File: src/rtl/axi_cnt_pkg.sv
// Shared types and constants for the AXI counter master.
// The FSM walks one single-beat write followed by a read-back.

package axi_cnt_pkg;

    typedef enum logic [2:0] {
        StIdle,
        StWr,
        StWresp,
        StRda,
        StRdd,
        StChk
    } state_t;

    localparam logic [1:0] RESP_OKAY   = 2'b00;
    localparam logic [1:0] RESP_SLVERR = 2'b10;

    localparam int unsigned DEF_ID_W     = 4;
    localparam int unsigned DEF_DATA_W   = 32;
    localparam int unsigned DEF_NUM_REGS = 8;
    localparam int unsigned DEF_TIMEOUT  = 256;

endpackage

File: src/rtl/axi_cnt_wr_issue.sv
// Issues the AW and W beats of one write together and retires each on its own handshake.
// all_done_o is high once both channels have handshaken, including in the handshake cycle.

module axi_cnt_wr_issue (
    input  logic clk,
    input  logic areset,
    input  logic start_i,
    input  logic awready_i,
    input  logic wready_i,
    output logic awvalid_o,
    output logic wvalid_o,
    output logic all_done_o
);

    logic awvalid_q, wvalid_q;
    logic aw_done_q, w_done_q;
    logic aw_hs, w_hs;

    assign aw_hs = awvalid_q && awready_i;
    assign w_hs  = wvalid_q && wready_i;

    always_ff @(posedge clk or negedge areset) begin
        if (!areset) begin
            awvalid_q <= 1'b0;
            wvalid_q  <= 1'b0;
            aw_done_q <= 1'b0;
            w_done_q  <= 1'b0;
        end else if (start_i) begin
            awvalid_q <= 1'b1;
            wvalid_q  <= 1'b1;
            aw_done_q <= 1'b0;
            w_done_q  <= 1'b0;
        end else begin
            if (aw_hs) begin
                awvalid_q <= 1'b0;
                aw_done_q <= 1'b1;
            end
            if (w_hs) begin
                wvalid_q <= 1'b0;
                w_done_q <= 1'b1;
            end
        end
    end

    assign awvalid_o  = awvalid_q;
    assign wvalid_o   = wvalid_q;
    assign all_done_o = (aw_done_q || aw_hs) && (w_done_q || w_hs);

endmodule

File: src/rtl/axi_cnt_master.sv
// AXI single-beat master: writes a running counter to register IDX, reads it back and compares.
// IDX walks 0..NUM_REGS-1 and wraps; status is sticky until reset.

module axi_cnt_master
    import axi_cnt_pkg::*;
#(
    parameter int unsigned ID_W     = DEF_ID_W,
    parameter int unsigned DATA_W   = DEF_DATA_W,
    parameter int unsigned NUM_REGS = DEF_NUM_REGS,
    parameter int unsigned AXI_ID   = 0,
    parameter int unsigned TIMEOUT  = DEF_TIMEOUT
) (
    input  logic                clk,
    input  logic                areset,
    input  logic                en_i,
    output logic [ID_W-1:0]     awid_o,
    output logic [31:0]         awaddr_o,
    output logic                awvalid_o,
    input  logic                awready_i,
    output logic [ID_W-1:0]     wid_o,
    output logic [DATA_W-1:0]   wdata_o,
    output logic [DATA_W/8-1:0] wstrb_o,
    output logic                wlast_o,
    output logic                wvalid_o,
    input  logic                wready_i,
    input  logic [ID_W-1:0]     bid_i,
    input  logic [1:0]          bresp_i,
    input  logic                bvalid_i,
    output logic                bready_o,
    output logic [ID_W-1:0]     arid_o,
    output logic [31:0]         araddr_o,
    output logic                arvalid_o,
    input  logic                arready_i,
    input  logic [ID_W-1:0]     rid_i,
    input  logic [DATA_W-1:0]   rdata_i,
    input  logic                rvalid_i,
    output logic                rready_o,
    output logic [DATA_W-1:0]   cnt_o,
    output logic [7:0]          mism_o,
    output logic                err_o,
    output logic                timeout_o,
    output logic                done_o
);

    localparam int unsigned IDX_W = (NUM_REGS > 1) ? $clog2(NUM_REGS) : 1;
    localparam int unsigned WD_W  = $clog2(TIMEOUT + 1);

    state_t              state_q;
    logic [IDX_W-1:0]    idx_q;
    logic [DATA_W-1:0]   val_q, next_q, rdata_q, cnt_q;
    logic [7:0]          mism_q;
    logic                err_q, timeout_q, done_q;
    logic                bready_q, arvalid_q, rready_q;
    logic [WD_W-1:0]     wdog_q;
    logic                wr_start, wr_all_done, advance, waiting;

    // Only one transaction is ever outstanding, so response IDs carry no information.
    logic unused_ids;
    assign unused_ids = ^{bid_i, rid_i};

    assign wr_start = (state_q == StIdle) && en_i;

    axi_cnt_wr_issue u_wr_issue (
        .clk        (clk),
        .areset     (areset),
        .start_i    (wr_start),
        .awready_i  (awready_i),
        .wready_i   (wready_i),
        .awvalid_o  (awvalid_o),
        .wvalid_o   (wvalid_o),
        .all_done_o (wr_all_done)
    );

    always_comb begin
        advance = 1'b0;
        unique case (state_q)
            StIdle:  advance = en_i;
            StWr:    advance = wr_all_done;
            StWresp: advance = bvalid_i;
            StRda:   advance = arready_i;
            StRdd:   advance = rvalid_i;
            StChk:   advance = 1'b1;
            default: advance = 1'b0;
        endcase
    end

    assign waiting = (state_q == StWr) || (state_q == StWresp) ||
                     (state_q == StRda) || (state_q == StRdd);

    always_ff @(posedge clk or negedge areset) begin
        if (!areset) begin
            state_q   <= StIdle;
            idx_q     <= '0;
            val_q     <= '0;
            next_q    <= DATA_W'(1);
            rdata_q   <= '0;
            cnt_q     <= '0;
            mism_q    <= '0;
            err_q     <= 1'b0;
            timeout_q <= 1'b0;
            done_q    <= 1'b0;
            bready_q  <= 1'b0;
            arvalid_q <= 1'b0;
            rready_q  <= 1'b0;
            wdog_q    <= '0;
        end else begin
            done_q <= 1'b0;
            case (state_q)
                StIdle: if (advance) begin
                    val_q   <= next_q;
                    state_q <= StWr;
                end
                StWr: if (advance) begin
                    bready_q <= 1'b1;
                    state_q  <= StWresp;
                end
                StWresp: if (advance) begin
                    if (bresp_i != RESP_OKAY) err_q <= 1'b1;
                    bready_q  <= 1'b0;
                    arvalid_q <= 1'b1;
                    state_q   <= StRda;
                end
                StRda: if (advance) begin
                    arvalid_q <= 1'b0;
                    rready_q  <= 1'b1;
                    state_q   <= StRdd;
                end
                StRdd: if (advance) begin
                    rdata_q  <= rdata_i;
                    rready_q <= 1'b0;
                    state_q  <= StChk;
                end
                StChk: begin
                    if (rdata_q != val_q) begin
                        err_q <= 1'b1;
                        if (mism_q != 8'hFF) mism_q <= mism_q + 8'd1;
                    end
                    cnt_q   <= val_q;
                    done_q  <= 1'b1;
                    next_q  <= val_q + DATA_W'(1);
                    idx_q   <= (idx_q == IDX_W'(NUM_REGS - 1)) ? '0 : idx_q + IDX_W'(1);
                    state_q <= StIdle;
                end
                default: state_q <= StIdle;
            endcase

            // Watchdog only flags the stall; the handshake is still awaited.
            if (advance) begin
                wdog_q <= '0;
            end else if (waiting) begin
                if (wdog_q != WD_W'(TIMEOUT)) wdog_q <= wdog_q + WD_W'(1);
                if (wdog_q == WD_W'(TIMEOUT - 1)) timeout_q <= 1'b1;
            end
        end
    end

    assign awid_o    = ID_W'(AXI_ID);
    assign wid_o     = ID_W'(AXI_ID);
    assign arid_o    = ID_W'(AXI_ID);
    assign awaddr_o  = 32'(idx_q);
    assign araddr_o  = 32'(idx_q);
    assign wdata_o   = val_q;
    assign wstrb_o   = '1;
    assign wlast_o   = 1'b1;
    assign bready_o  = bready_q;
    assign arvalid_o = arvalid_q;
    assign rready_o  = rready_q;
    assign cnt_o     = cnt_q;
    assign mism_o    = mism_q;
    assign err_o     = err_q;
    assign timeout_o = timeout_q;
    assign done_o    = done_q;

endmodule

File: config.mk
export PLATFORM = ihp-sg13g2
export DESIGN_NAME = axi_cnt_master
export DESIGN_NICKNAME = d
export VERILOG_FILES = /design/src/rtl/axi_cnt_pkg.sv /design/src/rtl/axi_cnt_wr_issue.sv /design/src/rtl/axi_cnt_master.sv
export SDC_FILE = /design/constraint.sdc
export NUM_CORES = 1
export LEC_CHECK = 0
export ABC_AREA = 1
export BUFFER_PORTS_ARGS = -buffer_cell sg13g2_buf_2
export CAP_MARGIN = 5
export CORE_AREA = 24 24 190 193
export CTS_CLUSTER_DIAMETER = 120
export DETAILED_ROUTE_END_ITERATION = 10
export DIE_AREA = 0 0 214 217
export GPL_TIMING_DRIVEN = 0
export PLACE_DENSITY = 0.77
export SLEW_MARGIN = 0
export SYNTH_ARGS = -nofsm -noshare
export SYNTH_HDL_FRONTEND = slang
export SYNTH_SLANG_ARGS = --single-unit
File: constraint.sdc
create_clock -name clk -period 4.1 [get_ports clk]
set_input_delay 0.41 -clock clk [delete_from_list [all_inputs] [get_ports clk]]
set_output_delay 0.41 -clock clk [all_outputs]
set_load 0.02 [all_outputs]
* After elaboration in Yosys (flattened, before gate mapping) *
Index checks and enable logic that the tools add are counted.

storage, ports and cells
  output and inout bits = 161
  input bits = 50
  register bits = 161
  logic and storage cells = 98

cells by class
  bitwise operators = 1
  muxes and demuxes = 29
  eq/ne operators = 17
  add/subtract/negate cells = 4
  reductions and logical operators = 29

operator list
  kind                     number
  $add A32 B1 Y32 const B  1
  $ne A32 B32 Y1           1
  $mux W9                  3
  $mux W3                  6
  $reduce_bool A2 Y1       9
  $pmux W3 S5              1
  $reduce_and A3 Y1        5
  $mux W1                  14
  $ne A2 B2 Y1 const B     6
  $add A9 B1 Y9 const B    1
  $eq A3 B3 Y1 const B     3
  $eq A9 B8 Y1 const B     1
  $ne A9 B9 Y1 const B     1
  $add A8 B1 Y8 const B    1
  $ne A8 B8 Y1 const B     1
  $pmux W1 S2              4
  $eq A3 B2 Y1 const B     2
  $pmux W1 S6              1
  $reduce_and A2 Y1        3
  $logic_or A1 B1 Y1       5
  $reduce_and A5 Y1        1
  $logic_and A1 B1 Y1      4
  $reduce_and A4 Y1        1
  $add A3 B1 Y3 const B    1
  4 further kinds          4

* Depth between registers and ports, before layout *
Gate-level depths: netlist of the first run.

  depth after elaboration = 6
  gate-level depth with buffers = 13
  mapped depth without buffers = 11

* By module *
A second synthesis of the first run with hierarchy kept.

unflattened totals
  cells, all modules = 806
  area total of the unflattened synthesis = 13609.7 um^2

by module, submodules not included
  module            instances  cells an instance  area an instance (um^2)
  axi_cnt_master    1          792                13317.6
  axi_cnt_wr_issue  1          14                 292.1

* Worst setup path after synthesis of the first run *
No wires, ideal clock.

  kind = register to register
  from = register val_q[1] (netlist: wdata_o[1])
  to = register next_q[27]
  setup slack = 1976 ps
  arrival time = 2002 ps
  buffers on the path = 2
  cell stages (with the launch flop) = 14
  clock period less this slack = 2124 ps
  required time = 3978 ps
  library setup time = 122 ps
  cells stage by stage = dfrbpq_1 -> buf_8 -> nand3_1 -> nor3_2 -> nand4_1 -> nor3_2 -> nand4_1 -> nor3_2 -> nand4_1 -> nor3_2 -> buf_8 -> nand2_1 -> a22oi_1 -> nand2_1

on the way
  word-level cells in the longest chain between the ends = 1

RTL lines
  element                 RTL line               text
  from (decl)             axi_cnt_master.sv:50   logic [DATA_W-1:0] val_q, next_q, rdata_q, cnt_q;
  from (signal assigned)  axi_cnt_master.sv:110  val_q <= next_q;
  $add A32 B1 Y32         axi_cnt_master.sv:140  next_q <= val_q + DATA_W'(1);
  to (signal assigned)    axi_cnt_master.sv:140
  to (decl)               axi_cnt_master.sv:50

No other way between the ends.
A chain may end at the register's enable or synchronous reset.

* Final worst setup path of the first run *
  from = register val_q[2] (netlist: wdata_o[2])
  to = register next_q[30]

The elaborated chain is that of the path after synthesis.

==> summary by stage, run 1 <==
Outcome
The flow ran to the end, but the final reports show violations. The checks that failed: max-fanout violations.

Power and ir drop
IR analysis of the VDD net gives a maximum drop of 0.00447 V. Summed over all cells, the static leakage comes to 779 nW. The power density of the placed cells is ~370 nW/µm².

Logic synthesis
After synthesis, the cell types taking the most area are sg13g2_dfrbpq_1, sg13g2_buf_1, sg13g2_nor2_1. For this run, the number of Yosys warnings is 1. The commonest cells after synthesis are sg13g2_dfrbpq_1, sg13g2_buf_1, sg13g2_nor2_1. In the synthesized netlist, the number of instances is slightly below 800.

The synthesized netlist contains 32 unique library cells. The synthesized flop and latch total is between 150 and 200. In this run the cell area of the synthesized design comes to around 14000 µm².

Summing the sequential cell areas from Yosys gives 58.2% of the chip area. The synthesized design devotes to its leading area cell type 58.2% of total area. For this run, the leading register cell type out of synthesis is sg13g2_dfrbpq_1. The mean area per synthesized cell is 17.2 µm². The top cell type by total area after synthesis is sg13g2_dfrbpq_1.

By instance count, the leading cell after synthesis is sg13g2_dfrbpq_1.

Worst hold path
The critical hold path startpoint is awready_i. The path class of the lowest-slack min-delay path is input pin to register. The instance count along the most critical hold path is 2. For hold timing, the worst endpoint is u_wr_issue.awvalid_o$_DFFE_PN0P_.

Routing
The DRC marker count from the first detailed-route iteration is 358. The Metal3 routed wirelength is 15.0 mm. In this run the remaining antenna-violating nets after routing total 0. The number of remaining DRC errors is 0. The pre-antenna-repair detailed-routing pass consisted of 4 iterations. Dividing the detail-routed wire length by the instance count gives a little over 30 µm. The detailed-routed wire length on Metal4 is 1.69 mm. Dividing the detail-routed via count by the number of cells gives approximately 5.7. The final routed wirelength across all metal layers is between 30 and 40 mm. Routed signal wires occupy layers up through Metal4. For this block, wires on Metal2 add up to 16.9 mm. The routed layout has 6287 vias.

Timing
The final count of pins violating max slew is 0. Setup violations remaining at the end of the flow were counted as 0. The headroom to the max-slew limit is between 70% and 80%. The final hold violation count is 0. At the pin with the least slew margin, the transition time is 0.564 ns.

For the final database, setup skew stands at 0.0115 ns. The number of max-fanout violations in the final report was 1. The achievable clock frequency is 344 MHz.

The hold slack is ~0.19 ns. The clock period could shrink to 2.91 ns. Setup repair after global routing left no endpoint under its margin. After layout, the worst setup slack is ~1.2 ns.

In the finished design, the share of the clock period the worst path needs comes to 70.9%. Summed over all failing endpoints, the final setup total negative slack is 0 ns.

GRT
The number of global-route vias before repair is 6501. After global routing the overflow that remains totals 0. Across every metal layer, demand over resource in global routing totals 9.57%. The first-pass GRT wire length is 49.4 mm. The initial antenna violation count is 0.

The maximum number of pins on one net before global-route repair is 17.

Clocking
The clock insertion delay at the later pin of the skew report is 0.37 ns. After clock tree synthesis, the repair step resized 0 gates. The clock-pin slew on the worst setup and hold paths is ~0.030 ns. The number of buffers inserted for hold repair after clock tree synthesis is 0.

The number of levels the H-tree was split into is 5. The count of clock tree sinks is 161. The CTS tree is built.

The clock passes through at most 3 buffers. The number of setup buffers added after CTS is 0. In this run, CTS created clock tree buffers numbering just under 50. In this run the clock root is driven by a sg13g2_buf_8.

Critical path
For flop-to-flop paths, the worst setup slack is between 1 and 1.5 ns. The data arrival time at the worst-slack endpoint is 3.15 ns. The critical-path maximum fanout is 8. The worst flop-to-flop path endpoint is next_q[30]$_DFFE_PN0P_. The launching element type of the critical path is a register. The path type of the worst setup path is register to register.

The critical path endpoint category is a register. The worst register-to-register path begins at wdata_o[2]$_DFFE_PN0P_. At the worst endpoint, the required time is 4.34 ns. For the worst flop-to-flop path, the logic depth is 13.

Finish
The share of final-layout standard cells stronger than drive strength 1 is 17.2%. The net total in the final layout is 1145. The core occupancy in the finished layout is 62.2%. 0 antenna diodes ended up in the layout. From synthesis to final layout, the design area changed by 26.5%. The final non-filler cell total is 1094. The count of filler cells inserted in the layout is 1342.

Placement
The HPWL after detailed placement is 26.6 mm. Before CTS, the worst setup slack after placement is ~1.3 ns. The placed instance count is 1044. During placement, the flow inserted port buffers numbering approximately 130. The final estimated routing congestion in global placement is 0.562.

Floorplanning
The width of the die is about 210 µm. For this design the top-level I/O count stands at 211. The floorplan step set the die height to roughly 220 µm. The flow inserted 0 tap cells. The area enclosed by the die boundary is 46400 µm². The floorplan row count is 44. The region available for standard cell placement spans approximately 28000 µm². The initial core utilization is between 40% and 50%.

Run
The number of maximum-capacitance constraint violations is 0.
routing by layer:
metal   vias to the layer above  track usage [%]
Metal3                      167             15.3
Metal4                        0            0.414
Metal5                        -                0
Metal2                     2939             23.4
Metal1                     3181                -
power by group:
part / internal (mW) / switching (mW)
registers: 2.90 / 0.254
clock network: 1.16 / 0.525
logic: 0.587 / 0.888
total: 4.64 / 1.67
worst max-delay path by stage:
stage	from	to	slack, ns
5_1_grt	wdata_o[0]$_DFFE_PN0P_	next_q[26]$_DFFE_PN0P_	0.91
3_5_place_dp	wdata_o[2]$_DFFE_PN0P_	next_q[30]$_DFFE_PN0P_	1.28
6_report	wdata_o[2]$_DFFE_PN0P_	next_q[30]$_DFFE_PN0P_	1.19
3_3_place_gp	areset	cnt_o[2]$_DFFE_PN0P_	1.45
4_1_cts	wdata_o[2]$_DFFE_PN0P_	next_q[30]$_DFFE_PN0P_	1.23
2_1_floorplan	wdata_o[1]$_DFFE_PN0P_	next_q[27]$_DFFE_PN0P_	1.98
logic make-up after synthesis:
family	share of synthesized area, %
mux	4.03
flops	58.2
other cells	0.107
buf+inv	9.51
xor+xnor	4.61
simple gates	14.2
compound gates	9.26
cell usage in the layout (no fill, tap or decap), types with 7 or more instances in the layout:
| cell | n |
|---|---|
| sg13g2_nor2b_1 | 9 |
| sg13g2_nor4_1 | 7 |
| sg13g2_nand3_1 | 31 |
| sg13g2_nor2_1 | 83 |
| sg13g2_nand2_1 | 64 |
| sg13g2_xor2_1 | 16 |
| sg13g2_tielo | 70 |
| sg13g2_mux2_1 | 29 |
| sg13g2_o21ai_1 | 56 |
| sg13g2_buf_8 | 36 |
| sg13g2_xnor2_1 | 27 |
| sg13g2_a21oi_1 | 57 |
| sg13g2_nor3_1 | 9 |
| sg13g2_a21o_1 | 8 |
| sg13g2_buf_1 | 158 |
| sg13g2_nand4_1 | 13 |
| sg13g2_buf_2 | 129 |
| sg13g2_a22oi_1 | 9 |
| sg13g2_inv_1 | 80 |
| sg13g2_buf_16 | 16 |
| sg13g2_dfrbpq_1 | 161 |
final cells by class:
cell class	count	area [µm²]	area share (%)
plain buffers	109	851	4.97
clock inverters	1	5.44	0.0318
clock buffers	49	1500	8.78
inverters	80	437	2.55
tie cells	75	544	3.18
multi-input cells	437	4350	25.4
flip-flops and latches	161	7890	46.0
repair buffers	182	1550	9.05
flip-flops by register name, summed over array words and instances (netlist names):
name                  flops
u_wr_issue.awvalid_o      1
bready_o                  1
rready_o                  1
next_q                   32
wdog_q                    9
u_wr_issue.wvalid_o       1
mism_o                    8
wdata_o                  32
err_o                     1
state_q                   3
arvalid_o                 1
idx_q                     3
u_wr_issue.w_done_q       1
rdata_q                  32
done_o                    1
timeout_o                 1
cnt_o                    32
u_wr_issue.aw_done_q      1
worst max-delay path, cell delays in order (launching register included):
cell and delay [ns]:
sg13g2_dfrbpq_1 0.25, sg13g2_nand3_1 0.22, sg13g2_nor3_2 0.20, sg13g2_nand4_1 0.31, sg13g2_nor3_2 0.21, sg13g2_nand4_1 0.32, sg13g2_nor3_2 0.20, sg13g2_nand4_1 0.34
sg13g2_nor3_2 0.23, sg13g2_buf_8 0.13, sg13g2_buf_1 0.15, sg13g2_nand3_1 0.10, sg13g2_nand2_1 0.05, sg13g2_nand3_1 0.07
metrics by stage:
step	total power [mW]	area, µm²
floorplan	4.00	14100
global placement	4.56	15200
detailed placement	4.63	15600
CTS	6.33	17100
global route	6.58	17100
finish	6.31	17100
Power figures use the tool's default switching activity.
==> inputs of run 2 (changes only) <==
Settings changed: ABC_AREA 1 to 0, CORE_AREA 24 24 190 193 to 24 24 194 197, DIE_AREA 0 0 214 217 to 0 0 218 221, PLACE_DENSITY 0.77 to 0.76.
Clock period 4.1 ns to 2.93 ns, I/O delays scaled along.
==> run 2 against run 1 <==
Against the previous run:
- the run still ends with max-fanout violations unresolved
- count of clock-buffer cells in the layout is the same
- sequential power grew 27%
- highest routed layer is now Metal5
- first-iteration DRC count shrank 50%
- clock skew shrank 0.0015 ns
- critical path depth shrank 2
- maximum frequency grew 57%
- register-to-register slack lost 0.11 ns
==> summary by stage, run 2 <==
Placement
The final estimated routing congestion in global placement is 0.580 (was 0.562). The quantity of I/O buffers inserted on ports is 127 (unchanged). The post-detailed-placement half-perimeter wirelength is 25.2 mm (was 26.6 mm).

GRT
The maximum number of pins on one net before global-route repair came to 17 (unchanged). The initial antenna violation count is 0 (unchanged). The number of global-route vias before repair is 6277 (was 6501). The first-pass GRT wire length is 47.1 mm (was 49.4 mm). The total track usage came to 8.85% (was 9.57%). The total global routing overflow was 0 (unchanged).

Timing
The headroom to the max-slew limit is 80.8% (was 77.5%). The sum of negative setup slack was 0 ns (unchanged). The slew of the pin with the lowest slew margin is 0.481 ns (was 0.564 ns). The final count of pins violating max slew was 0 (unchanged). The achievable clock frequency came to 541 MHz (was 344 MHz).

The number of setup violations in the final report is 0 (unchanged). The portion of the clock cycle consumed by the worst path in the final layout is 63.0% (was 70.9%). The final hold violation count is 0 (unchanged).

The minimum clock period came to 1.85 ns (was 2.91 ns). The number of max-fanout violations in the final report is 1 (unchanged). Setup repair after global routing missed its margin: no (unchanged). The setup skew after layout is 0.00998 ns (was 0.0115 ns).

Critical path
The most prevalent standard cell on the critical path is sg13g2_buf_1 (was sg13g2_nor3_2). The data arrival time at the worst-slack endpoint is 2.09 ns (was 3.15 ns). The stage delay of the slowest cell on the critical path is 0.22 ns (was 0.34 ns). The count of buffer and inverter cells on the critical path was 9 (was 2). Crit-path cells: buf_8, buf_1, inv_1, nand3_1, buf_4, buf_1, inv_2, buf_1, buf_2, buf_1, o21ai_1 (was nand3_1, nor3_2, nand4_1, nor3_2, nand4_1, nor3_2, nand4_1, nor3_2, buf_8, buf_1, nand3_1, nand2_1, nand3_1).

The logic depth of the worst register-to-register path is 11 (was 13). The launching element type of the critical path is a register (unchanged). The required time at the endpoint of the critical path was 3.17 ns (was 4.34 ns).

The path type of the worst setup path is register to register (unchanged). The critical-path maximum fanout is 8 (unchanged). The family with the most delay on the worst path is buffers and inverters (was simple AND/OR/NAND/NOR gates).

The number of cells on the critical path is 11 (was 13). The critical path endpoint category is a register (unchanged). The flop-to-flop setup slack is 1.08 ns (was 1.19 ns). The slowest cell on the critical path was sg13g2_buf_1 (was sg13g2_nand4_1).

Logic synthesis
The post-synthesis cell type count is 30 (was 32). The flip-flop cell with the highest count after synthesis is sg13g2_dfrbpq_1 (unchanged). The mean area per synthesized cell is 19.7 µm² (was 17.2 µm²). The synthesized area is 14300 µm² (was 13500 µm²). The number of warnings reported in the yosys synthesis log is 1 (unchanged). Commonest cells post-synth: sg13g2_dfrbpq_1, sg13g2_buf_1, sg13g2_mux2_1 (was sg13g2_dfrbpq_1, sg13g2_buf_1, sg13g2_nor2_1).

The fraction of synthesized cell area taken by the top area cell type was 55.3% (was 58.2%). The sequential element share of the synthesized area was 55.3% (was 58.2%). Top post-synthesis cells by area: sg13g2_dfrbpq_1, sg13g2_mux2_1, sg13g2_xnor2_1 (was sg13g2_dfrbpq_1, sg13g2_buf_1, sg13g2_nor2_1). The dominant cell by count in the synthesized netlist is sg13g2_dfrbpq_1 (unchanged). The top cell type by total area after synthesis is sg13g2_dfrbpq_1 (unchanged).

The post-synthesis instance total is 724 (was 789). The synthesized flop and latch total is 161 (unchanged).

Power and ir drop
The static leakage was 829 nW (was 779 nW). The power density of the placed cells is 445 nW/µm² (was 368 nW/µm²). The worst vdd rail ir drop is 0.0112 V (was 0.00447 V). The sum of internal, switching and leakage power is 7.94 mW (was 6.31 mW).

Floorplanning
The initial core utilization was 49.3% (was 49.2%). The y dimension of the die is 221 µm (was 217 µm). The width of the die was 218 µm (was 214 µm). The floorplan core area is 28900 µm² (was 27500 µm²).

The area enclosed by the die boundary is 48200 µm² (was 46400 µm²). The number of placed I/O pins is 211 (unchanged). The total number of tap cells is 0 (unchanged). The floorplan row count came to 45 (was 44).

Clocking
The number of buffers inserted during clock tree synthesis came to 49 (unchanged). The clock-pin slew on the worst setup and hold paths is 0.03 ns (about the same). The cell at the root of the clock tree is sg13g2_buf_8 (unchanged).

The clock insertion delay at the later pin of the skew report came to 0.37 ns (about the same). The buffers inserted during post-CTS setup optimization is 0 (unchanged). The count of clock tree sinks came to 161 (unchanged). The post-cts repair resize count is 0 (unchanged). The CTS tree is built (unchanged). The number of buffers inserted for hold repair after clock tree synthesis is 0 (unchanged). The maximum number of buffers from clock root to sink is 3 (unchanged). The number of levels the H-tree was split into came to 5 (unchanged).

Finish
The most common library cell in the layout ignoring fill and taps is sg13g2_dfrbpq_1 (unchanged). The net total in the final layout is 1081 (was 1145). Most used cells in the layout excluding fill and tap cells: sg13g2_dfrbpq_1, sg13g2_buf_1, sg13g2_buf_2 (unchanged). The signed area change from the synthesized netlist to the final layout is 25.2% (was 26.5%). The antenna cell count is 0 (unchanged).

The share of final-layout standard cells stronger than drive strength 1 is 21.7% (was 17.2%).

Routing
The via-per-instance ratio is 5.57 (was 5.75). The number of optimization iterations in the first detailed-route pass is 6 (was 4). The number of remaining DRC errors is 0 (unchanged). The DRC marker count from the first detailed-route iteration was 178 (was 358). The final routed wirelength across all metal layers was 31.9 mm (was 33.6 mm). The average wire per standard cell was 31.0 µm (was 30.7 µm). The remaining antenna violation count was 0 (unchanged). The via total after detailed routing is 5735 (was 6287).

Outcome
Outcome: finished with violations (unchanged). Violated checks: max-fanout violations (unchanged).

Worst hold path
The instance count along the most critical hold path is 2 (unchanged). The path class of the lowest-slack min-delay path is input pin to register (unchanged).

Run
The number of maximum-capacitance constraint violations is 0 (unchanged).
## run 2: final timing paths
path,startpoint,to
setup / recovery,state_q[2]$_DFFE_PN0P_,wdata_o[11]$_DFFE_PN0P_
hold / removal,awready_i,u_wr_issue.awvalid_o$_DFFE_PN0P_
setup reg to reg,state_q[2]$_DFFE_PN0P_,wdata_o[11]$_DFFE_PN0P_
hold reg to reg,next_q[29]$_DFFE_PN0P_,wdata_o[29]$_DFFE_PN0P_
max in group asynchronous,areset,timeout_o$_DFFE_PN0P_
min in group asynchronous,areset,wdata_o[16]$_DFFE_PN0P_
## run 2: layer usage
layer | share of wire (%) | vias to the layer above | wire length [µm] | GRT usage [%]
Metal1 | - | 3025 | - | -
Metal2 | 52 | 2602 | 16500 | 21.5
Metal3 | 46 | 102 | 14700 | 14.7
Metal4 | 2.0 | 6 | 644 | 0.0555
Metal5 | 0.066 | - | 21 | 0
## run 2: metrics by stage
step	worst slack, ns	hold slack, ns	instances	utilization (%)	cell area [µm²]
finish	1.08	0.0729	1030	61.8	17900
detailed placement	1.09	0.273	980	56.6	16300
global route	0.907	0.0456	1030	61.8	17900
CTS	1.08	0.0552	1030	61.8	17900
global placement	0.402	0.267	924	55.2	15900
floorplan	1.68	0.257	797	-	14800
## run 2: final cells by class
| type | count | area, µm² |
|---|---|---|
| plain buffers | 128 | 1230 |
| clock buffers | 49 | 1500 |
| clock inverters | 1 | 5.44 |
| fillers | 1403 | 11000 |
| inverters | 20 | 111 |
| multi-input cells | 413 | 5020 |
| flip-flops and latches | 161 | 7890 |
| tie cells | 75 | 544 |
| repair buffers | 183 | 1560 |
## run 2: worst reg2reg max path, stage by stage (launching register included)
cell and delay [ns]:
sg13g2_dfrbpq_1 0.18, sg13g2_buf_8 0.08, sg13g2_buf_1 0.14, sg13g2_inv_1 0.14
sg13g2_nand3_1 0.12, sg13g2_buf_4 0.12, sg13g2_buf_1 0.20, sg13g2_inv_2 0.07
sg13g2_buf_1 0.20, sg13g2_buf_2 0.16, sg13g2_buf_1 0.22, sg13g2_o21ai_1 0.10
## run 2: cells by family after synthesis
kind of cell / share of synthesized area, %
other cells: 0.102
compound gates: 5.06
buf+inv: 9.43
xor+xnor: 8.24
simple gates: 11.6
mux: 10.3
flops: 55.3
## run 2: where the power goes
group	switching [mW]	internal (mW)	total (mW)
Sequential	0.260	3.74	4.00
Clock	0.719	1.62	2.34
Combinational	0.870	0.735	1.61
==> inputs of run 3 (changes only) <==
Settings changed: CORE_AREA 24 24 194 197 to 24 24 196 199, DIE_AREA 0 0 218 221 to 0 0 220 223, PLACE_DENSITY 0.76 to 0.78.
Clock period 2.93 ns to 1.51 ns, I/O delays scaled along.
==> run 3 against run 2 <==
Against the previous run:
- the run still ends with max-fanout violations unresolved
- wire length up 6.8%
- register-to-register slack worse by 1.0 ns
- via count up 4.3%
- maximum frequency is 29% higher
- worst hold slack lost 0.048 ns
- cell area up 4.5%
- clock skew up 0.015 ns
- critical path depth rose by 1
- die area increased by 1.8%
- clock power increased by 96%
==> summary by stage, run 3 (synthesis gave the netlist of run 2 again) <==
Finish
The most common library cell in the layout ignoring fill and taps is sg13g2_dfrbpq_1 (unchanged). The signed area change from the synthesized netlist to the final layout is 30.8% (was 25.2%). The antenna cell count was 0 (unchanged). The total non-filler cell area in the finished layout is 18700 µm² (was 17900 µm²).

The net total in the final layout is 1126 (was 1081). Most used cells in the layout excluding fill and tap cells: sg13g2_dfrbpq_1, sg13g2_buf_2, sg13g2_buf_1 (was sg13g2_dfrbpq_1, sg13g2_buf_1, sg13g2_buf_2). The final non-filler cell total is 1075 (was 1030). The share of final-layout standard cells stronger than drive strength 1 is 23.7% (was 21.7%).

Timing
The headroom to the max-slew limit came to 86.7% (was 80.8%). The slew of the pin with the lowest slew margin is 0.334 ns (was 0.481 ns). The final count of pins violating max slew is 0 (unchanged). The hold slack is 0.0251 ns (was 0.0729 ns). The minimum clock period is 1.44 ns (was 1.85 ns). The setup skew after layout is 0.0255 ns (was 0.00998 ns).

The portion of the clock cycle consumed by the worst path in the final layout was 95.1% (was 63.0%). The final hold violation count is 0 (unchanged). The achievable clock frequency is 697 MHz (was 541 MHz).

Setup repair after global routing missed its margin: yes (was no). The smallest setup slack after layout is 0.0743 ns (was 1.08 ns). The number of max-fanout violations in the final report is 1 (unchanged). The number of setup violations in the final report is 0 (unchanged).

Run
The number of maximum-capacitance constraint violations is 0 (unchanged).

Critical path
The critical-path maximum fanout is 8 (unchanged). The flop-to-flop setup slack is 0.07 ns (was 1.08 ns). The critical path endpoint category is a register (unchanged). The required time at the endpoint of the critical path came to 1.76 ns (was 3.17 ns). The path type of the worst setup path is register to register (unchanged). The slowest cell on the critical path is sg13g2_dfrbpq_1 (was sg13g2_buf_1).

The data arrival time at the worst-slack endpoint is 1.68 ns (was 2.09 ns). The most prevalent standard cell on the critical path is sg13g2_buf_4 (was sg13g2_buf_1). Crit-path cells: buf_2, buf_4, nor2_2, nand3_1, buf_1, buf_4, buf_4, inv_2, buf_2, buf_2, buf_4, o21ai_1 (was buf_8, buf_1, inv_1, nand3_1, buf_4, buf_1, inv_2, buf_1, buf_2, buf_1, o21ai_1).

The stage delay of the slowest cell on the critical path was 0.16 ns (was 0.22 ns). The count of buffer and inverter cells on the critical path was 9 (unchanged). The launching element type of the critical path is a register (unchanged). The family with the most delay on the worst path is buffers and inverters (unchanged).

Clocking
The maximum number of buffers from clock root to sink is 3 (unchanged). The CTS tree is built (unchanged). The cell at the root of the clock tree is sg13g2_buf_8 (unchanged). The number of levels the H-tree was split into was 5 (unchanged). The number of buffers inserted during clock tree synthesis is 49 (unchanged). The clock insertion delay at the later pin of the skew report came to 0.38 ns (was 0.37 ns). The count of clock tree sinks was 161 (unchanged).

The clock-pin slew on the worst setup and hold paths is 0.03 ns (about the same).

Floorplanning
The area enclosed by the die boundary is 49100 µm² (was 48200 µm²). The floorplan row count is 45 (unchanged). The total number of tap cells is 0 (unchanged). The number of placed I/O pins came to 211 (unchanged). The width of the die is 220 µm (was 218 µm). The initial core utilization is 48.8% (was 49.3%).

The y dimension of the die is 223 µm (was 221 µm). The floorplan core area is 29200 µm² (was 28900 µm²).

Routing
The via total after detailed routing is 5984 (was 5735). The number of optimization iterations in the first detailed-route pass came to 4 (was 6). The number of remaining DRC errors is 0 (unchanged).

The via-per-instance ratio came to 5.57 (about the same). The average wire per standard cell is 31.7 µm (was 31.0 µm). The remaining antenna violation count is 0 (unchanged). The final routed wirelength across all metal layers is 34.1 mm (was 31.9 mm). The DRC marker count from the first detailed-route iteration came to 291 (was 178).

Power and ir drop
The sequential fraction of design power is 49.5% (was 50.3%). The share of total power in combinational logic is 21.3% (was 20.2%). The internal portion of total power is 12.0 mW (was 6.09 mW).

The worst vdd rail ir drop was 0.0134 V (was 0.0112 V). The sum of internal, switching and leakage power came to 15.7 mW (was 7.94 mW). The static leakage is 815 nW (was 829 nW). The switching portion of total power is 23.5% (was 23.3%). The power density of the placed cells was 840 nW/µm² (was 445 nW/µm²). The switching power total is 3.68 mW (was 1.85 mW). The clock share of power came to 29.2% (was 29.5%).

GRT
The total global routing overflow is 0 (unchanged). The number of global-route vias before repair came to 6472 (was 6277). The initial antenna violation count is 0 (unchanged). The maximum number of pins on one net before global-route repair is 17 (unchanged). The first-pass GRT wire length is 49.6 mm (was 47.1 mm). The total track usage is 9.18% (was 8.85%).

Outcome
Violated checks: max-fanout violations (unchanged). Outcome: finished with violations (unchanged).

Placement
The post-detailed-placement half-perimeter wirelength is 25.6 mm (was 25.2 mm). The area after detailed placement is 16300 µm² (about the same). The final estimated routing congestion in global placement is 0.583 (was 0.580). The placed instance count is 978 (was 980). The pre-CTS setup slack came to -0.335 ns (was 1.09 ns). The quantity of I/O buffers inserted on ports is 127 (unchanged).

Worst hold path
The path class of the lowest-slack min-delay path is input pin to register (unchanged).
[run 3: cell types whose count changed in the layout (fill, tap and decap cells not counted), sizes merged]
cell and delta:
buf +11, dlygate4sd3 +34
[run 3: worst paths after layout]
path / depth (start not counted) / from / to
worst max-delay path: 12 / state_q[1]$_DFFE_PN0P_ / wdata_o[11]$_DFFE_PN0P_
worst min-delay path: 3 / bvalid_i / arvalid_o$_DFFE_PN0P_
worst max register to register: 12 / state_q[1]$_DFFE_PN0P_ / wdata_o[11]$_DFFE_PN0P_
worst min register to register: 2 / next_q[29]$_DFFE_PN0P_ / wdata_o[29]$_DFFE_PN0P_
max in group asynchronous: 5 / areset / cnt_o[28]$_DFFE_PN0P_
min in group asynchronous: 2 / areset / mism_o[7]$_DFFE_PN0P_
[run 3: area by class of cell]
| type | instances | area, µm² |
|---|---|---|
| multi-input combinational | 413 | 5040 |
| fill | 1384 | 10600 |
| inverter | 20 | 116 |
| sequential | 161 | 7890 |
| timing repair buffer | 228 | 2300 |
| tie | 75 | 544 |
| clock inverter | 1 | 5.44 |
| buffer | 128 | 1250 |
| clock buffer | 49 | 1500 |
[run 3: routing by layer]
layer / GRT usage (%) / routed length, µm
Metal2: 22.5 / 18200
Metal4: 0.210 / 591
Metal3: 14.9 / 15300
Metal5: 0 / 20
[run 3: repair_timing]
action,in CTS,in global routing
endpoints found under the hold margin,34,0
hold buffers,34,0
pin swaps,3,5
setup buffers,6,7
setup endpoints to repair,77,50
gates resized for setup,22,18
[run 3: tightest hold or removal path, stage by stage]
cell            delay (ns)
sg13g2_buf_2          0.07
sg13g2_a21oi_1        0.07
sg13g2_o21ai_1        0.05
[run 3: stage by stage]
stage          setup TNS (ns)  util (%)
3_5_place_dp           -12.27      55.9
5_1_grt               -0.0719      63.8
3_3_place_gp          -131.05      54.5
6_report                    0      63.8
4_1_cts                     0      63.3
2_1_floorplan               0         -
[run 3: power groups by stage]
stage | combinational (mW) | sequential [mW] | clock, mW
2_1_floorplan | 1.85 | 7.89 | 0
4_1_cts | 3.23 | 7.75 | 4.59
5_1_grt | 3.63 | 7.84 | 4.81
3_3_place_gp | 2.94 | 7.80 | 0
3_5_place_dp | 3.11 | 7.79 | 0
6_report | 3.34 | 7.76 | 4.58
